`config.mk`:
```
export PLATFORM = asap7
export DESIGN_NAME = regfile_sb
export DESIGN_NICKNAME = d
export VERILOG_FILES = /design/src/rtl/regfile_sb.sv
export SDC_FILE = /design/constraint.sdc
export NUM_CORES = 2
export LEC_CHECK = 0
export ABC_AREA = 0
export BUFFER_PORTS_ARGS = -buffer_cell BUFx2_ASAP7_75t_R
export CORE_ASPECT_RATIO = 1.25
export CORE_MARGIN = 3
export CORE_UTILIZATION = 67
export CORNER = TC
export CTS_CLUSTER_SIZE = 10
export DETAILED_ROUTE_END_ITERATION = 16
export GPL_TIMING_DRIVEN = 0
export PLACE_DENSITY = 0.83
export SYNTH_ARGS = -nofsm -noshare
export SYNTH_HDL_FRONTEND = slang
export SYNTH_SLANG_ARGS = --single-unit
```
`constraint.sdc`:
```
# times in ps, capacitances in fF
create_clock -name clk -period 1390 [get_ports clk]
set_input_delay 417 -clock clk [delete_from_list [all_inputs] [get_ports clk]]
set_output_delay 417 -clock clk [all_outputs]
set_load 5 [all_outputs]
```
`src/rtl/regfile_sb.sv`:
```
// Register file with two combinational read ports, one clocked write port,
// optional hardwired zero register, optional write-to-read bypass and a busy scoreboard.
module regfile_sb #(
   parameter int DATA_W   = 32,
   parameter int ADDR_W   = 5,
   parameter int ZERO_REG = 1,
   parameter int BYPASS   = 1
) (
   input  logic              clk,
   input  logic              rst,
   input  logic [ADDR_W-1:0] rd_addr0,
   input  logic [ADDR_W-1:0] rd_addr1,
   output logic [DATA_W-1:0] rd_data0,
   output logic [DATA_W-1:0] rd_data1,
   output logic              rd_busy0,
   output logic              rd_busy1,
   input  logic              wr_en,
   input  logic [ADDR_W-1:0] wr_addr,
   input  logic [DATA_W-1:0] wr_data,
   input  logic              iss_en,
   input  logic [ADDR_W-1:0] iss_addr,
   output logic              busy_any
);

   localparam int DEPTH = 2 ** ADDR_W;

   logic [DATA_W-1:0] mem_q [DEPTH];
   logic [DATA_W-1:0] mem_d [DEPTH];
   logic [DEPTH-1:0]  busy_q;
   logic [DEPTH-1:0]  busy_d;
   logic              wr_allow;

   logic [ADDR_W-1:0] rd_addr [2];
   logic [DATA_W-1:0] rd_data [2];
   logic              rd_busy [2];

   // Writes to the hardwired zero register are dropped everywhere, including the bypass path.
   always_comb begin
      wr_allow = wr_en && !((ZERO_REG != 0) && (wr_addr == '0));
   end

   // NOTE: combinational blocks start from a full default so no path leaves a variable unassigned (no latches).
   always_comb begin
      mem_d = mem_q;
      if (wr_allow) begin
         mem_d[wr_addr] = wr_data;
      end
   end

   // Clear on retire first, then set on issue, so a same-cycle issue keeps the register busy.
   always_comb begin
      busy_d = busy_q;
      if (wr_en) begin
         busy_d[wr_addr] = 1'b0;
      end
      if (iss_en) begin
         busy_d[iss_addr] = 1'b1;
      end
      if (ZERO_REG != 0) begin
         busy_d[0] = 1'b0;
      end
   end

   // NOTE: the storage array is reset on purpose; the datapath relies on every register reading 0 after reset.
   always_ff @(posedge clk) begin
      if (rst) begin
         mem_q  <= '{default: '0};
         busy_q <= '0;
      end else begin
         mem_q  <= mem_d;
         busy_q <= busy_d;
      end
   end

   always_comb begin
      rd_addr[0] = rd_addr0;
      rd_addr[1] = rd_addr1;
   end

   always_comb begin
      for (int i = 0; i < 2; i++) begin
         rd_data[i] = mem_q[rd_addr[i]];
         rd_busy[i] = busy_q[rd_addr[i]];
         if ((BYPASS != 0) && wr_allow && (wr_addr == rd_addr[i])) begin
            rd_data[i] = wr_data;
            rd_busy[i] = 1'b0;
         end
         if ((ZERO_REG != 0) && (rd_addr[i] == '0)) begin
            rd_data[i] = '0;
            rd_busy[i] = 1'b0;
         end
      end
   end

   assign rd_data0 = rd_data[0];
   assign rd_data1 = rd_data[1];
   assign rd_busy0 = rd_busy[0];
   assign rd_busy1 = rd_busy[1];

   // Registered state only: an issue or retire this cycle shows up next cycle.
   assign busy_any = |busy_q;

endmodule

```
* After elaboration in Yosys (flattened, before gate mapping) *
Index checks and enable logic that the tools add are counted.

storage, ports and cells
  word-level logic and storage cells = 90
  register bits = 1,056
  input port bits = 56

cells by class
  eq/ne operators = 2
  $lt $le $gt $ge = 10
  multiplexer cells = 27
  bitwise logic cells = 6
  reduce and logical (&&, ||, !) cells = 11

operators with widths
  kind                count
  $bwmux 1024         1
  $mux 32             11
  $bmux 32 s5         2
  $demux 32 s5        1
  $and 32x32->32      1
  $not 32->32         1
  $or 32x32->32       1
  $reduce_or 32->1    1
  $lt 5x6->1 const B  4
  $ge 6x6->1 const B  3
  $not 5->6           3
  $logic_not 5->1     3
  $bmux 1 s5          2
  $demux 1 s5         2
  $eq 5x5->1          2
  $ge 5x1->1 const B  2
  $mux 1              8
  $logic_and 1x1->1   6
  $lt 6x1->1 const B  1
  $logic_not 1->1     1

* Longest topological paths before layout *
  depth in word-level cells = 9
  depth in mapped cells = 10
  gate-level depth less buffers = 6

* Least setup slack after synthesis *
Ideal clock, no wire load.

  path type = in2out
  start = input port rd_addr1[2]
  end = output port rd_data1[9]
  path slack = 319.8 ps
  stages on the path = 8
  data arrival time = 653.2 ps
  data required time = 973.0 ps
  cell sequence = BUFx3 INVx2 AND2x2 BUFx2 OA211x2 OR5x1 OA211x2 OA31x2

on the way
  cells in the longest elaborated chain, start to end = 6
  elaborated cells on any way between the ends = 9
  those cells by class = 1 x eq/ne; 5 x mux; 1 x bitwise; 2 x reduce/logical

ends and longest elaborated chain
  item                                        line  RTL
  start, declared                             12    input logic [ADDR_W-1:0] rd_addr1,
  $not 5->6 (implied by the code)             82    rd_data[i] = mem_q[rd_addr[i]];
  $bmux 32 s5                                 82
  $mux 32 (implied by the code) (2 in a row)  82
  $mux 32                                     84    if ((BYPASS != 0) && wr_allow && (wr_addr == rd_addr[i])) begin
  $mux 32 *                                   88    if ((ZERO_REG != 0) && (rd_addr[i] == '0)) begin
  end, declared                               14    output logic [DATA_W-1:0] rd_data1,

Mark *: on every way between the ends. The rest lies on a longest branch, timed or not. The select of a mux whose other input is x is not followed.

* Final worst setup path *
  start = input port rd_addr0[2]
  end = output port rd_data0[28]

on the way
  cells in the longest elaborated chain, start to end = 6
  elaborated cells on any way between the ends = 9
  those cells by class = 1 x eq/ne; 5 x mux; 1 x bitwise; 2 x reduce/logical

ends and longest elaborated chain
  item                                        line  RTL
  start, declared                             11    input logic [ADDR_W-1:0] rd_addr0,
  $not 5->6 (implied by the code)             82
  $bmux 32 s5                                 82
  $mux 32 (implied by the code) (2 in a row)  82
  $mux 32                                     84
  $mux 32 *                                   88
  end, declared                               13    output logic [DATA_W-1:0] rd_data0,

Marks and branches as above.

==> reports/results.ini <==
[grt]
grt_overflow_total = 0
grt_max_degree = 16
first_global_vias = 75800
grt_usage_pct = 32.0
grt_pass1_wl_um = 64500

[drt]
dr.pass1.iters = 8
route.final.wire_length_um = 52300
antenna_left = 0
drtIter0Drc = 5448
vias = 97900
vias_per_cell = 12.1
wl_per_cell_um = 6.48
drc = 0

[timing]
worst_pin_slew_ps = 179
tns_ps = 0
setup_ws_ps = 104
period_share_pct = 92.5
fmax_ghz = 0.777
max-slew-margin-rel_pct = 44.0
skew_ps = 0
final-setup-viol-count = 0
hold_violations = 0
rsz0062_at_grt = false
period_needed_ps = 1286
report.final.slew_viol_count = 0

[logic_synthesis]
synth.top_cell.area_share_pct = 33.1
yosys-top-cells-count = OA211x2, NAND2x1, DFFHQNx1, AO21x1, BUFx2
synth_cell_type_count = 43
synth_flop_cell = DFFHQNx1
ys_seq_area_share_pct = 33.1
syn_inst = 7461
synth_fp_nets = 7517
synth_top_area_cell = DFFHQNx1
synth.most_common_cell = OA211x2
synth_area_leaders = DFFHQNx1, OA211x2, NAND2x1, AO21x1, BUFx2
syn_avg_cell_area_um2 = 0.121
netlist_area_um2 = 900
postSynth.asyncResetShare_pct = 0
synth_seq_cells = 1023
synth_warnings = 1

[cts]
clock_latency_ps = 127
cts_buffers = 112
cts_tree = built
cts_sinks = 1023
cts_max_level = 3
post-cts-setup-buffers = 0
clockBufferDepth = 3
cts.clk_slew.worst_paths_ps = 12
root_buffer = BUFx8
hold_buffers = 0
cts_resized = 0

[placement]
place_congestion = 0.986
post_dp_cell_area_um2 = 919
hpwl_um = 39200
portBuffers = 115
dp_slack_ps = 158

[worst_setup_path]
r2r-start = mem_q[229]
cp_max_fo = 10
reg2reg_to = mem_q[229]
critPathCaptureType = output pin
r2r_slack_ps = 1228
criticalPathCategory = in -> out
cp.required_ps = 973
cp-start-kind = primary input
reg2regPathDepth = 3
cp.arrival_ps = 869

[floorplanning]
rows = 150
coreArea_mm2 = 0.00133
die_area_mm2 = 0.00182
die_h_um = 47.0
io_pins = 123
initial_utilization_pct = 67.9
die_w_um = 38.8

[worst_hold_path]
whs_path_depth = 2
hold_end = busy_q[10]
hold_path_class = reg -> reg
min-delay-start = busy_q[10]

[power_and_ir_drop]
powerDensity_mw_per_mm2 = 2400
irDropWorstVdd_mv = 2.26
p_leak_nw = 917
p_total_mw = 2.29

[flow_run]
cap_violations = 0

[layout]
drive_gt1_share_pct = 43.0
final_net_count = 7746
final_util_pct = 72.2
fill_cells = 7284
final_cell_area_um2 = 957
areaGrowthSynthToFinish_pct = 6.27
antenna_cells = 0

[outcome]
status = completed

[final cells by class]
| type | count | area (µm²) | share of cell area, % |
|---|---|---|---|
| plain buffers | 869 | 69.2 | 7.23 |
| clock buffers | 114 | 35.3 | 3.69 |
| clock inverters | 6 | 1.84 | 0.192 |
| inverters | 604 | 26.5 | 2.77 |
| multi-input cells | 4965 | 506 | 52.9 |
| flip-flops and latches | 1023 | 298 | 31.2 |
| well taps | 376 | 11.0 | 1.15 |
| repair buffers | 115 | 8.38 | 0.876 |
[sequential cells by signal, indices dropped and copies added, names as in the netlist]
name / flops
busy_q: 31
mem_q: 992
[worst max-delay path: stages]
cell,delay (ps)
BUFx2,26
BUFx3,37
AND2x2,61
BUFx3,53
BUFx3,56
AOI22x1,32
OA21x2,32
OR3x1,41
AO32x1,49
BUFx2,36
[through the flow]
| stage | hold WS [ps] | std cells |
|---|---|---|
| floorplan | 69.9 | 7461 |
| global placement | 75.0 | 7952 |
| detailed placement | 75.6 | 7952 |
| CTS | 75.4 | 8072 |
| global route | 76.3 | 8072 |
| finish | 76.7 | 8072 |
[cells in the final DEF (no fill, tap or decap), types with 5 or more instances in the layout]
cell type / synthesis / final
OA211x2: 1622 / 1622
NAND2x1: 1124 / 1124
DFFHQNx1: 1023 / 1023
BUFx2: 717 / 832
AO21x1: 776 / 776
INVx1: 596 / 596
AND2x2: 340 / 340
OR3x1: 332 / 332
BUFx16f: 0 / 105
AO221x1: 100 / 100
BUFx3: 98 / 98
NOR2x1: 92 / 92
OR2x2: 83 / 83
OA21x2: 78 / 78
AND3x1: 77 / 77
AOI22x1: 61 / 61
AO32x1: 44 / 44
OR4x1: 32 / 32
OR5x1: 25 / 25
BUFx6f: 24 / 24
OAI22x1: 22 / 22
BUFx4f: 21 / 21
AOI221x1: 20 / 20
OA33x2: 20 / 20
AO22x1: 17 / 17
AO222x2: 12 / 12
AOI211x1: 12 / 12
OAI21x1: 12 / 12
AND4x1: 11 / 11
OA22x2: 10 / 10
BUFx12f: 9 / 9
AO22x2: 9 / 9
BUFx8: 0 / 9
XOR2x2: 8 / 8
INVx2: 8 / 8
AOI21x1: 7 / 7
AO33x2: 5 / 5
[worst max path at each step]
stage | startpoint | end | depth (start not counted) | slack [ps]
floorplan | rd_addr1[2] | rd_data1[9] | 8 | 320
global placement | rd_addr0[2] | rd_data0[28] | 10 | 157
detailed placement | rd_addr0[2] | rd_data0[28] | 10 | 158
CTS | rd_addr0[2] | rd_data0[28] | 10 | 157
global route | rd_addr0[2] | rd_data0[28] | 10 | 146
finish | rd_addr0[2] | rd_data0[28] | 10 | 104
[cells by family (layout without fill, tap and decap cells)]
kind of cell / after synthesis / in the layout / share of synthesized area (%)
flip-flops: 1023 / 1023 / 33.1
XOR/XNOR: 10 / 10 / 0.178
AO/OA/AOI/OAI: 2832 / 2832 / 35.2
AND/OR/NAND/NOR: 2123 / 2123 / 20.8
buffers and inverters: 1473 / 1708 / 10.6
[power by group]
part / switching [mW] / leakage, nW / internal, mW
clock network: 0.386 / 57.5 / 0.544
registers: 0.0111 / 224 / 0.897
logic: 0.302 / 635 / 0.150
[layer usage]
layer | up-vias | wire length [µm] | track usage [%]
M1 | 27000 | - | -
M2 | 45200 | 9530 | 46.8
M3 | 16100 | 18400 | 50.8
M4 | 6896 | 12000 | 27.6
M5 | 2134 | 8630 | 29.3
M6 | 597 | 2490 | 6.77
M7 | - | 1300 | 5.92
Note: power is estimated with default switching activity, not from simulation.
